<file path="src/rtl/bitscan_pkg.sv">
// Shared types for the set-bit iterator: FSM state encoding.
package bitscan_pkg;

  typedef enum logic {
    IDLE = 1'b0,
    BUSY = 1'b1
  } iter_state_e;

endpackage

</file>
<file path="src/rtl/lsb_index.sv">
// Combinational lowest-set-bit locator: index of the least significant 1 and a zero flag.
module lsb_index #(
  parameter  int unsigned DATA_WIDTH = 32,
  localparam int unsigned IDX_W      = $clog2(DATA_WIDTH)
) (
  input  logic [DATA_WIDTH-1:0] word,
  output logic [IDX_W-1:0]      idx,
  output logic                  none
);

  // Scan from the top down so the lowest set bit is the last to write idx.
  always_comb begin
    idx  = '0;
    none = (word == '0);
    for (int i = int'(DATA_WIDTH) - 1; i >= 0; i--) begin
      if (word[i]) begin
        idx = IDX_W'(i);
      end
    end
  end

endmodule

</file>
<file path="src/rtl/set_bit_iter.sv">
// Serialises each accepted word into a stream of set-bit indices, lowest first,
// with the final beat flagged; an all-zero word yields a single zero-flagged beat.
module set_bit_iter
  import bitscan_pkg::*;
#(
  parameter  int unsigned DATA_WIDTH = 32,
  localparam int unsigned IDX_W      = $clog2(DATA_WIDTH)
) (
  input  logic                  clk,
  input  logic                  resetn,
  input  logic [DATA_WIDTH-1:0] din,
  input  logic                  din_valid,
  output logic                  din_ready,
  output logic [IDX_W-1:0]      dout,
  output logic                  dout_zero,
  output logic                  dout_last,
  output logic                  dout_valid,
  input  logic                  dout_ready
);

  iter_state_e           state_q, state_d;
  logic [DATA_WIDTH-1:0] word_q, word_d;
  logic                  zero_q, zero_d;

  logic [DATA_WIDTH-1:0] word_rest_c;
  logic [IDX_W-1:0]      lsb_idx_c;
  logic                  lsb_none_c;
  logic                  busy_c;
  logic                  last_c;
  logic                  out_fire_c;
  logic                  in_fire_c;

  lsb_index #(
    .DATA_WIDTH (DATA_WIDTH)
  ) u_lsb_index (
    .word (word_q),
    .idx  (lsb_idx_c),
    .none (lsb_none_c)
  );

  // Beat decode and handshakes; a last beat frees the slot in the same cycle.
  always_comb begin
    busy_c      = (state_q == BUSY);
    word_rest_c = word_q & (word_q - DATA_WIDTH'(1));
    last_c      = zero_q | lsb_none_c | (word_rest_c == '0);
    out_fire_c  = busy_c & dout_ready;
    din_ready   = ~busy_c | (out_fire_c & last_c);
    in_fire_c   = din_valid & din_ready;

    dout_valid  = busy_c;
    dout        = busy_c ? lsb_idx_c : '0;
    dout_zero   = busy_c & zero_q;
    dout_last   = busy_c & last_c;
  end

  // Next state: retire the lowest bit per beat, reload on accept.
  always_comb begin
    state_d = state_q;
    word_d  = word_q;
    zero_d  = zero_q;

    if (out_fire_c) begin
      if (last_c) begin
        state_d = IDLE;
      end else begin
        word_d = word_rest_c;
      end
    end

    if (in_fire_c) begin
      state_d = BUSY;
      word_d  = din;
      zero_d  = (din == '0);
    end
  end

  always_ff @(posedge clk) begin
    if (!resetn) begin
      state_q <= IDLE;
      word_q  <= '0;
      zero_q  <= 1'b0;
    end else begin
      state_q <= state_d;
      word_q  <= word_d;
      zero_q  <= zero_d;
    end
  end

endmodule

</file>
<file path="config.mk">
export PLATFORM = asap7
export DESIGN_NAME = set_bit_iter
export DESIGN_NICKNAME = d
export VERILOG_FILES = /design/src/rtl/bitscan_pkg.sv /design/src/rtl/lsb_index.sv /design/src/rtl/set_bit_iter.sv
export SDC_FILE = /design/constraint.sdc
export NUM_CORES = 1
export LEC_CHECK = 0
export BUFFER_PORTS_ARGS = -buffer_cell BUFx2_ASAP7_75t_R
export CORE_MARGIN = 1.2
export CORE_UTILIZATION = 30
export CORNER = TC
export DETAILED_ROUTE_END_ITERATION = 6
export SLEW_MARGIN = 10
export SYNTH_ARGS = -nofsm -noshare
export SYNTH_HDL_FRONTEND = slang
export SYNTH_SLANG_ARGS = --single-unit
</file>
<file path="constraint.sdc">
# times in ps, capacitances in fF
create_clock -name clk -period 730 [get_ports clk]
set_clock_uncertainty 20 [all_clocks]
set_input_delay 146 -clock clk [delete_from_list [all_inputs] [get_ports clk]]
set_output_delay 146 -clock clk [all_outputs]
set_load 0.5 [all_outputs]
</file>
# ---- Word level (Yosys, flattened, before mapping)
# Index checks and enable logic that the tools add are counted.
dict set report totals {
  wordCells 61
  regBits 34
}
dict set report classes {
  mux 39
  eq_ne 1
  addsub 1
  bitwise 10
  n_reduce_logical 7
}
# cell count
set op_table {}
lappend op_table {{5-bit 2-to-1 mux} 33}
lappend op_table {{32-bit logical NOT} 3}
lappend op_table {{32-bit 2-to-1 mux} 3}
lappend op_table {{32-bit bitwise AND} 1}
lappend op_table {{32-bit by 1-bit subtractor with 32-bit output, second input constant} 1}
lappend op_table {{1-bit bitwise AND} 5}
lappend op_table {{2-bit AND reduction} 2}
lappend op_table {{2-bit nonzero test} 2}
lappend op_table {{1-bit 2-to-1 mux} 3}
lappend op_table {{1-bit OR} 3}
lappend op_table {{2-bit by 1-bit inequality test with 1-bit output, second input constant} 1}
lappend op_table {{1-bit inverter} 1}

# ---- Longest topological paths before layout
# Gate-level depths: netlist (run 1).
dict set report logic_depth {
  ltp_word 33
  ltp_mapped 12
  ltp_nobuf 8
}

# ---- By module
# Synthesis (run 1) repeated with hierarchy kept, for this count alone.
dict set report unflattened {
  hier_cells 398
  hier_area_um2 45.344
}
# mod cells_per_inst n_inst area_per_inst_um2
set modules_own_cells {}
lappend modules_own_cells {set_bit_iter 323 1 38.739}
lappend modules_own_cells {lsb_index 75 1 6.605}

# ---- Worst setup path after synthesis (run 1)
# No wires, ideal clock.
dict set report synth_path {
  path_type {reg-to-output}
  startpoint {register word_q[1]}
  endpoint {output port din_ready}
  path_slack_ps 231.9
  stages_incl_launch_ff 9
  t_arrival_ps 332.1
  path_buffers 1
  cell_sequence {DFFHQNx1 -> AND4x1 -> BUFx3 -> AND5x1 -> OA22x2 -> AND5x1 -> AND4x1 -> AO21x1 -> AO21x1}
}
dict set report synth_between {
  elab_chain_cells 6
}
# element line_no
set synth_lines {}
lappend synth_lines {{start, declared} set_bit_iter.sv:22} ;# logic [DATA_WIDTH-1:0] word_q, word_d;
lappend synth_lines {{start signal, assigned} set_bit_iter.sv:84} ;# word_q <= word_d;
lappend synth_lines {{32-bit by 1-bit subtractor with 32-bit output} set_bit_iter.sv:44} ;# word_rest_c = word_q & (word_q - DATA_WIDTH'(1));
lappend synth_lines {{32-bit bitwise AND} set_bit_iter.sv:44}
lappend synth_lines {{32-bit logical NOT} set_bit_iter.sv:45} ;# last_c = zero_q | lsb_none_c | (word_rest_c == '0);
lappend synth_lines {{1-bit OR (*)} set_bit_iter.sv:45}
lappend synth_lines {{1-bit bitwise AND (*)} set_bit_iter.sv:47} ;# din_ready = ~busy_c | (out_fire_c & last_c);
lappend synth_lines {{1-bit OR (*)} set_bit_iter.sv:47}
lappend synth_lines {{end, declared} set_bit_iter.sv:13} ;# output logic din_ready,
# Every way passes the cells marked *; elsewhere a longest branch is shown, timed or not.

# ---- Final worst setup path (run 1)
# Same ends and word-level chain as after synthesis.

==> results.txt, run 1 <==
htree depth = 2
xor/xnor share of the synthesized area = 0
top cells by count, synth = 49 x INVx1, 34 x DFFHQNx1, 27 x OA21x2
Tot GR Track Use = 0.0671
complex-gate fraction of the synthesized area = 0.301
CP Class = register to output port
Routed M2 length = 433 um
clk buf depth = 2
MaxCap Viol Count = 0
Seq/Total Area, Yosys = 0.241
detailed placement HPWL = 830 um
clock root cell = BUFx4
Post-Synthesis Cells = 364
ys async rst share = 0
post-cts repair resize count = 0
CP Capture Type = output port
Tcrit/Tclk final = 0.873
post-synth top area share = 0.241
area grow syn2layout = 9.93%
worst rel slew slack = 0.337
Setup TNS = 0 ps
critical path launch point type = register
Vias/cell = 7.71
largest family of logic cells by synthesized area = simple AND/OR/NAND/NOR gates
initial core utilization = 0.311
top area cells in the synthesized netlist = DFFHQNx1 24%, OA21x2 6.7%, OA211x2 6.5%
final wirelength = 1.10 mm
routed via count = 3625
total CTS buffers = 5
drt first pass iters = 4
CP required = 564 ps
largest area contributor in the netlist = DFFHQNx1
Power Density = 4250 nW/um^2
NumNets Final = 421
Final min period = 638 ps
Clock transition at path regs = 24 ps
Fmax = 1570 MHz
Placement Rows = 42
crit path max fanout = 14
Hold Crit Start = word_q[30]$_SDFFE_PN0P_
count leader, synth = INVx1
Netlist cell types = 34
DP Worst Slack = 161 ps
# setup viols final = 0
Final WS setup = 92.4 ps
postcts setup bufs = 0
layout cell share with drive strength beyond 1 = 0.370
first-pass GRT wire length = 1.70 mm
die height = 14.1 um
HP Class = register to register
CP arrival = 472 ps
number of global-route vias before repair = 3325
VDD IR-drop max = 0.904 mV
routed len/inst = 2.33 um
DRC Markers = 0
Core Box Area = 132 um^2
crit path launch = word_q[1]$_SDFFE_PN0P_
WL M3 = 520 um
ys flop type = DFFHQNx1
Yosys reg bits = 34
Synth Cell Area = 41.1 um^2
gpl congestion = 0.604
Worst-Margin Slew = 212 ps
Clock Latency Late Sink = 57 ps
unrepaired setup endpoints after global routing = no
post-synthesis simple-gate area fraction = 0.335
die area = 199 um^2
total congestion overflow = 0
CTS tree = done
Avg Cell Area, Syn = 0.113 um^2
IO buf count = 44
status = finished clean
remaining antenna violation count after routing = 0
# IOs = 45
Synth Warn # = 1
n_diodes = 0
M4 wire length = 107 um
final hold viol count = 0
Clock Sinks = 34
worst flop-to-flop path startpoint = word_q[1]$_SDFFE_PN0P_
post-synthesis adder-cell area fraction = 0.00638
CTS Hold Buffers Added = 0
DRT iter0 DRCs = 76
Lkg Pwr = 37.5 nW
die width = 14.1 um
post-synthesis net count = 400
final-report max-slew violation count = 0
largest net degree at the start of global routing = 33
## stage by stage
stage	hold slack [ps]	std cells	utilization	power (mW)	area (um^2)
floorplan	52.1	364	-	0.136	41.1
global placement	54.8	462	0.333	0.144	44.1
detailed placement	56.1	462	0.333	0.145	44.1
CTS	56.0	470	0.342	0.192	45.2
global route	62.0	470	0.342	0.198	45.2
finish	55.3	470	0.342	0.192	45.2
## cells by family (layout without fill, tap and decap cells)
group	count (synthesis)	after routing
compound gates	107	107
fa+ha+maj	2	2
buf+inv	79	101
flops	34	34
simple gates	142	142
## path summary, 6_finish.rpt
kind,endpoint,cells after the start,slack [ps]
max reg2reg,word_q[24]$_SDFFE_PN0P_,8,162
min reg2reg,word_q[30]$_SDFFE_PN0P_,2,55
max,din_ready,8,92
min,word_q[30]$_SDFFE_PN0P_,2,55
## placed cells by master, fill, tap and decap left out
cell	Yosys	routed
OAI21x1	5	5
DFFHQNx1	34	34
OR5x1	7	7
OA21x2	27	27
BUFx2	17	45
AND3x1	26	26
INVx3	0	1
AO32x1	19	19
AOI21x1	8	8
OR4x1	10	10
NAND2x1	20	20
AO221x1	1	1
NOR2x1	5	5
OAI22x1	3	3
AND3x2	1	1
AND4x1	18	18
BUFx24	0	1
AND4x2	1	1
OA22x2	3	3
AO21x1	13	13
OA31x2	1	1
AO211x2	1	1
AND2x2	23	23
BUFx4	0	5
INVx1	49	49
OR3x1	15	15
NAND3x1	1	1
AND5x1	7	7
MAJx2	2	2
AOI211x1	2	2
AND5x2	2	2
OR2x2	6	6
AO31x2	1	1
OA211x2	23	23
## critical path, cell delays in order, from the launching register on
cell and delay [ps]:
DFFHQNx1 77, AND4x1 75, AND3x2 72, OA22x2 36, AND5x1 40, AND4x1 38
AO21x1 26, AO21x1 25, BUFx2 21
## layout make-up
type / count / area, um^2
Clock buffer: 7 / 1.02
Clock inverter: 1 / 0.0729
Fill cell: 665 / 87.1
Inverter: 49 / 2.14
Multi-Input combinational cell: 251 / 26.4
Sequential cell: 34 / 9.91
Tap cell: 84 / 2.45
Timing Repair Buffer: 44 / 3.21
## state kept, by name, summed over array words and instances, names as in the netlist
| register | count |
|---|---|
| word_q | 32 |
| dout_valid | 1 |
| zero_q | 1 |
## layer usage
metal	share of wire	up-vias	track usage
M1	-	1386	-
M2	0.40	1941	0.155
M3	0.47	265	0.136
M4	0.098	33	0.0167
M5	0.031	0	0.0168
M6	0	0	0
M7	0	-	0
## where the power goes
group / internal, mW / leakage, nW / total [mW] / switching [mW]
registers: 0.0600 / 7.62 / 0.0684 / 0.00841
logic: 0.0373 / 28.5 / 0.0749 / 0.0376
clock network: 0.0279 / 1.46 / 0.0488 / 0.0210
(Power assumes the default switching activity.)
==> inputs of run 2 (changes only) <==
--- a/config.mk
+++ b/config.mk
@@ -6,6 +6,7 @@
 export NUM_CORES = 1
 export LEC_CHECK = 0
 export BUFFER_PORTS_ARGS = -buffer_cell BUFx2_ASAP7_75t_R
+export CORE_ASPECT_RATIO = 1.2
 export CORE_MARGIN = 1.2
 export CORE_UTILIZATION = 30
 export CORNER = TC
@@ -13,4 +14,6 @@
 export SLEW_MARGIN = 10
 export SYNTH_ARGS = -nofsm -noshare
 export SYNTH_HDL_FRONTEND = slang
+export SYNTH_HIERARCHICAL = 1
+export SYNTH_MINIMUM_KEEP_SIZE = 0
 export SYNTH_SLANG_ARGS = --single-unit
==> run 2 against run 1 <==
Effect of this change: register-to-register slack improved by 28 ps; utilization decreased by 0.32 points; combinational power increased by 2%; via count increased by 9.9%; global-route usage about the same; highest routed layer unchanged; synthesized area increased by 10%; sequential cell count unchanged; fmax decreased by 3.3%; critical path depth increased by 1; non-clock buffer count unchanged; final area increased by 11%.
==> results.txt, run 2 <==
routed len/inst = 2.27 um
n_diodes = 0
drt first pass iters = 4
Avg Cell Area, Syn = 0.114 um^2
max reg flops = 32
die height = 15.9 um
Reg2Reg Depth = 8
IO buf count = 44
DRC Markers = 0
critical path launch point type = register
M4 wire length = 93 um
Clock Sinks = 34
top cells by count, synth = 53 x INVx1, 49 x AO21x1, 35 x OA211x2
post-synth top area share = 0.219
top area cells in the synthesized netlist = DFFHQNx1 22%, AO21x1 9.5%, OA211x2 9.0%
CP Capture Type = output port
post-cts repair resize count = 0
die width = 13.6 um
Post-Synthesis Cells = 398
remaining antenna violation count after routing = 0
slowest stage delay, CP = 78 ps
Layout Cells excl Fill = 527
# setup viols final = 0
total congestion overflow = 0
CP arrival = 493 ps
routed via count = 3984
Synth Warn # = 33
initial core utilization = 0.307
NumNets Final = 465
final hold viol count = 0
Fmax = 1520 MHz
number of global-route vias before repair = 3638
CTS Hold Buffers Added = 0
HP Class = register to register
largest net degree at the start of global routing = 33
final-report max-slew violation count = 0
area grow syn2layout = 10.4%
Final min period = 659 ps
DP Worst Slack = 137 ps
Vias/cell = 7.56
total CTS buffers = 5
postcts setup bufs = 0
final wirelength = 1.19 mm
most frequent cells in the layout = 53 x INVx1, 49 x AO21x1, 46 x BUFx2
gpl congestion = 0.552
Tcrit/Tclk final = 0.903
commonest non-fill, non-tap cell in the layout = INVx1
Setup TNS = 0 ps
# IOs = 45
Int Power = 0.113 mW
worst rel slew slack = 0.375
Placement Rows = 49
status = finished clean
clock share of power = 0.183
crit path max fanout = 14
Final WS setup = 70.7 ps
Core Box Area = 148 um^2
detailed placement HPWL = 928 um
Top reg by flops = word_q
CP delay by family, top = simple AND/OR/NAND/NOR gates
ys async rst share = 0
Seq/Total Area, Yosys = 0.219
CP Cell Sequence = AND4x2 -> AND4x2 -> AND2x2 -> AOI21x1 -> OR4x2 -> OR2x2 -> NAND2x1 -> AND2x2 -> BUFx2
CTS tree = done
sw frac = 0.365
ys flop type = DFFHQNx1
Placed Instances = 520
CP required = 564 ps
Routed M2 length = 435 um
uppermost routed layer = M5
post-synthesis net count = 434
Worst Hold Path Cells = 1
largest area contributor in the netlist = DFFHQNx1
Netlist cell types = 36
Lkg Pwr = 39.5 nW
Power, Total = 0.177 mW
count leader, synth = INVx1
MaxCap Viol Count = 0
VDD IR-drop max = 1.03 mV
Reg power frac = 0.387
Worst-Margin Slew = 200 ps
clock root cell = BUFx4
Clock transition at path regs = 20 ps
Clock Latency Late Sink = 55 ps
Switching Power = 0.0647 mW
htree depth = 2
worst hold slack = 59.9 ps
cell at the slowest stage of the critical path = DFFHQNx1
Tot GR Track Use = 0.0674
Synth Cell Area = 45.3 um^2
WL M3 = 625 um
clk buf depth = 2
die area = 216 um^2
layout cell share with drive strength beyond 1 = 0.329
WP buf/inv = 1
first-pass GRT wire length = 1.86 mm
DRT iter0 DRCs = 64
logic gate share of total power = 0.430
CP Depth = 9
unrepaired setup endpoints after global routing = no
Power Density = 3540 nW/um^2
CP Class = register to output port
Yosys reg bits = 34
## run 2: logic make-up after synthesis
kind of cell	Yosys count	share of synthesized area
simple gates	147	0.321
compound gates	140	0.357
buf+inv	75	0.0977
flops	34	0.219
fa+ha+maj	2	0.00579
## run 2: final cells by class
cell class                      instances  area, um^2
Clock buffer                            7       0.656
Inverter                               55        2.43
Tap cell                               98        2.86
Multi-Input combinational cell        289        31.0
Fill cell                             733        97.8
Timing Repair Buffer                   44        3.21
Sequential cell                        34        9.91
## run 2: final timing paths
| path | start | to | slack [ps] |
|---|---|---|---|
| setup reg to reg | word_q[0]$_SDFFE_PN0P_ | word_q[9]$_SDFFE_PN0P_ | 191 |
| hold / removal | dout_valid$_SDFFE_PN0P_ | dout_valid$_SDFFE_PN0P_ | 60 |
| setup / recovery | word_q[0]$_SDFFE_PN0P_ | dout_last | 71 |
| hold reg to reg | dout_valid$_SDFFE_PN0P_ | dout_valid$_SDFFE_PN0P_ | 60 |
## run 2: per-layer routing
layer / track usage / vias up
M5: 0.0183 / 0
M3: 0.145 / 242
M4: 0.0151 / 34
M6: 0 / 0
M1: - / 1543
M2: 0.147 / 2165
M7: 0 / -
## run 2: power by group through the flow
stage / sequential [mW] / combinational (mW) / clock, mW
2_1_floorplan: 0.0683 / 0.0667 / 0
6_report: 0.0686 / 0.0763 / 0.0325
5_1_grt: 0.0690 / 0.0797 / 0.0347
3_3_place_gp: 0.0704 / 0.0753 / 0
3_5_place_dp: 0.0705 / 0.0756 / 0
4_1_cts: 0.0684 / 0.0760 / 0.0329
## run 2: stage by stage
stage	area [um^2]	util
6_report	50.1	0.339
5_1_grt	50.1	0.339
4_1_cts	50.1	0.339
3_5_place_dp	49.4	0.334
3_3_place_gp	49.4	0.334
2_1_floorplan	45.3	-
==> inputs of run 3 (changes only) <==
--- a/config.mk
+++ b/config.mk
@@ -6,11 +6,12 @@
 export NUM_CORES = 1
 export LEC_CHECK = 0
 export BUFFER_PORTS_ARGS = -buffer_cell BUFx2_ASAP7_75t_R
-export CORE_ASPECT_RATIO = 1.2
 export CORE_MARGIN = 1.2
 export CORE_UTILIZATION = 30
 export CORNER = TC
+export CTS_CLUSTER_DIAMETER = 15
 export DETAILED_ROUTE_END_ITERATION = 6
+export PLACE_DENSITY = 0.58
 export SLEW_MARGIN = 10
 export SYNTH_ARGS = -nofsm -noshare
 export SYNTH_HDL_FRONTEND = slang
==> run 3 against run 2 <==
Effect of this change: register-to-register slack improved by 2 ps; critical path depth is the same; clock-buffer cell count unchanged; sequential share of layout area hardly changed; via count up 0.28%; sequential cell count unchanged; total power rose by 6.1%; global-route usage down 0.33 points; non-clock buffer count stayed put; cell count shrank 1.7%; sequential power barely moved; clock power increased by 35%; critical endpoint unchanged.
==> results.txt, run 3 (synthesis gave the netlist of run 2 again) <==
Tcrit/Tclk final = 0.907
worst rel slew slack = 0.392
htree depth = 2
Layout Cells excl Fill = 518
CTS tree = done
CP Cell Sequence = AND4x2 -> AND4x2 -> AO31x2 -> AND5x1 -> NAND3x1 -> OR2x2 -> NAND2x1 -> AND2x2 -> BUFx2
Lkg Pwr = 40.0 nW
Multi-input gate area = 31.0 um^2
n_diodes = 0
Top reg by flops = word_q
Core Box Area = 145 um^2
Fmax = 1510 MHz
Int Power = 0.122 mW
initial core utilization = 0.313
status = finished clean
clock share of power = 0.233
crit path max fanout = 14
routed len/inst = 2.23 um
number of global-route vias before repair = 3601
CP Capture Type = output port
most frequent cells in the layout = 53 x INVx1, 49 x AO21x1, 44 x BUFx2
Final min period = 662 ps
total CTS buffers = 5
Switching Power = 0.0665 mW
Setup TNS = 0 ps
final wirelength = 1.16 mm
total congestion overflow = 0
area grow syn2layout = 10.5%
final hold viol count = 0
DRC Markers = 0
MaxCap Viol Count = 0
NumNets Final = 465
VDD IR-drop max = 0.905 mV
Clock Sinks = 34
Tot GR Track Use = 0.0641
Placed Instances = 510
post-cts repair resize count = 0
Reg area = 9.91 um^2
largest net degree at the start of global routing = 33
WP buf/inv = 1
layout cell share with drive strength beyond 1 = 0.330
# IOs = 45
routed via count = 3995
CP delay by family, top = simple AND/OR/NAND/NOR gates
clock root cell = BUFx4
final-report max-slew violation count = 0
Worst-Margin Slew = 194 ps
HP Class = register to register
die height = 14.7 um
logic gate share of total power = 0.404
sw frac = 0.353
DRT iter0 DRCs = 88
gpl congestion = 0.620
Placement Rows = 44
Clock transition at path regs = 22 ps
max reg flops = 32
remaining antenna violation count after routing = 0
CTS Hold Buffers Added = 0
Vias/cell = 7.71
CP required = 564 ps
fillcell total = 738
CP Class = register to output port
commonest non-fill, non-tap cell in the layout = INVx1
IO buf count = 44
Reg power frac = 0.363
die width = 14.7 um
critical path launch point type = register
# setup viols final = 0
cell at the slowest stage of the critical path = DFFHQNx1
CP arrival = 496 ps
postcts setup bufs = 0
unrepaired setup endpoints after global routing = no
Clock Latency Late Sink = 56 ps
first-pass GRT wire length = 1.81 mm
most used cell, CP = AND4x2
clk buf depth = 2
Power Density = 3760 nW/um^2
drt first pass iters = 4
detailed placement HPWL = 902 um
slowest stage delay, CP = 79 ps
die area = 216 um^2
run 3: worst paths after layout:
path	slack [ps]	depth (start not counted)	to	from
setup / recovery	68	9	dout_last	word_q[0]$_SDFFE_PN0P_
hold reg to reg	60	1	dout_valid$_SDFFE_PN0P_	dout_valid$_SDFFE_PN0P_
hold / removal	60	1	dout_valid$_SDFFE_PN0P_	dout_valid$_SDFFE_PN0P_
setup reg to reg	193	8	word_q[9]$_SDFFE_PN0P_	word_q[0]$_SDFFE_PN0P_
run 3: power groups by stage:
stage          logic, mW  clock network [mW]  registers, mW
2_1_floorplan     0.0667                   0         0.0683
3_3_place_gp      0.0753                   0         0.0704
3_5_place_dp      0.0755                   0         0.0704
4_1_cts           0.0758              0.0441         0.0682
5_1_grt           0.0794              0.0459         0.0687
6_report          0.0761              0.0438         0.0684
run 3: cell type report:
type,instances,area share
Inverter,55,0.0486
Clock buffer,7,0.0183
Multi-Input combinational cell,289,0.619
Clock inverter,1,0.00145
Timing Repair Buffer,44,0.0640
Sequential cell,34,0.198
Tap cell,88,0.0512
run 3: layer usage:
metal  track usage  part of all wire  wire length [um]  vias up
M2           0.159              0.43               497     2128
M7               0                 0                 0        -
M4          0.0145             0.085                98       41
M1               -                 -                 -     1544
M3           0.121              0.46               526      282
M6               0                 0                 0        0
M5          0.0170             0.029                33        0
run 3: through the flow:
step	setup WS [ps]	total power [mW]	area [um^2]	hold WS, ps	utilization
global route	53.9	0.194	50.1	62.5	0.346
CTS	71.1	0.188	50.1	59.6	0.346
detailed placement	134	0.146	49.1	58.8	0.339
global placement	140	0.146	49.1	57.2	0.339
floorplan	217	0.135	45.3	53.1	-
finish	68.2	0.188	50.1	60.3	0.346
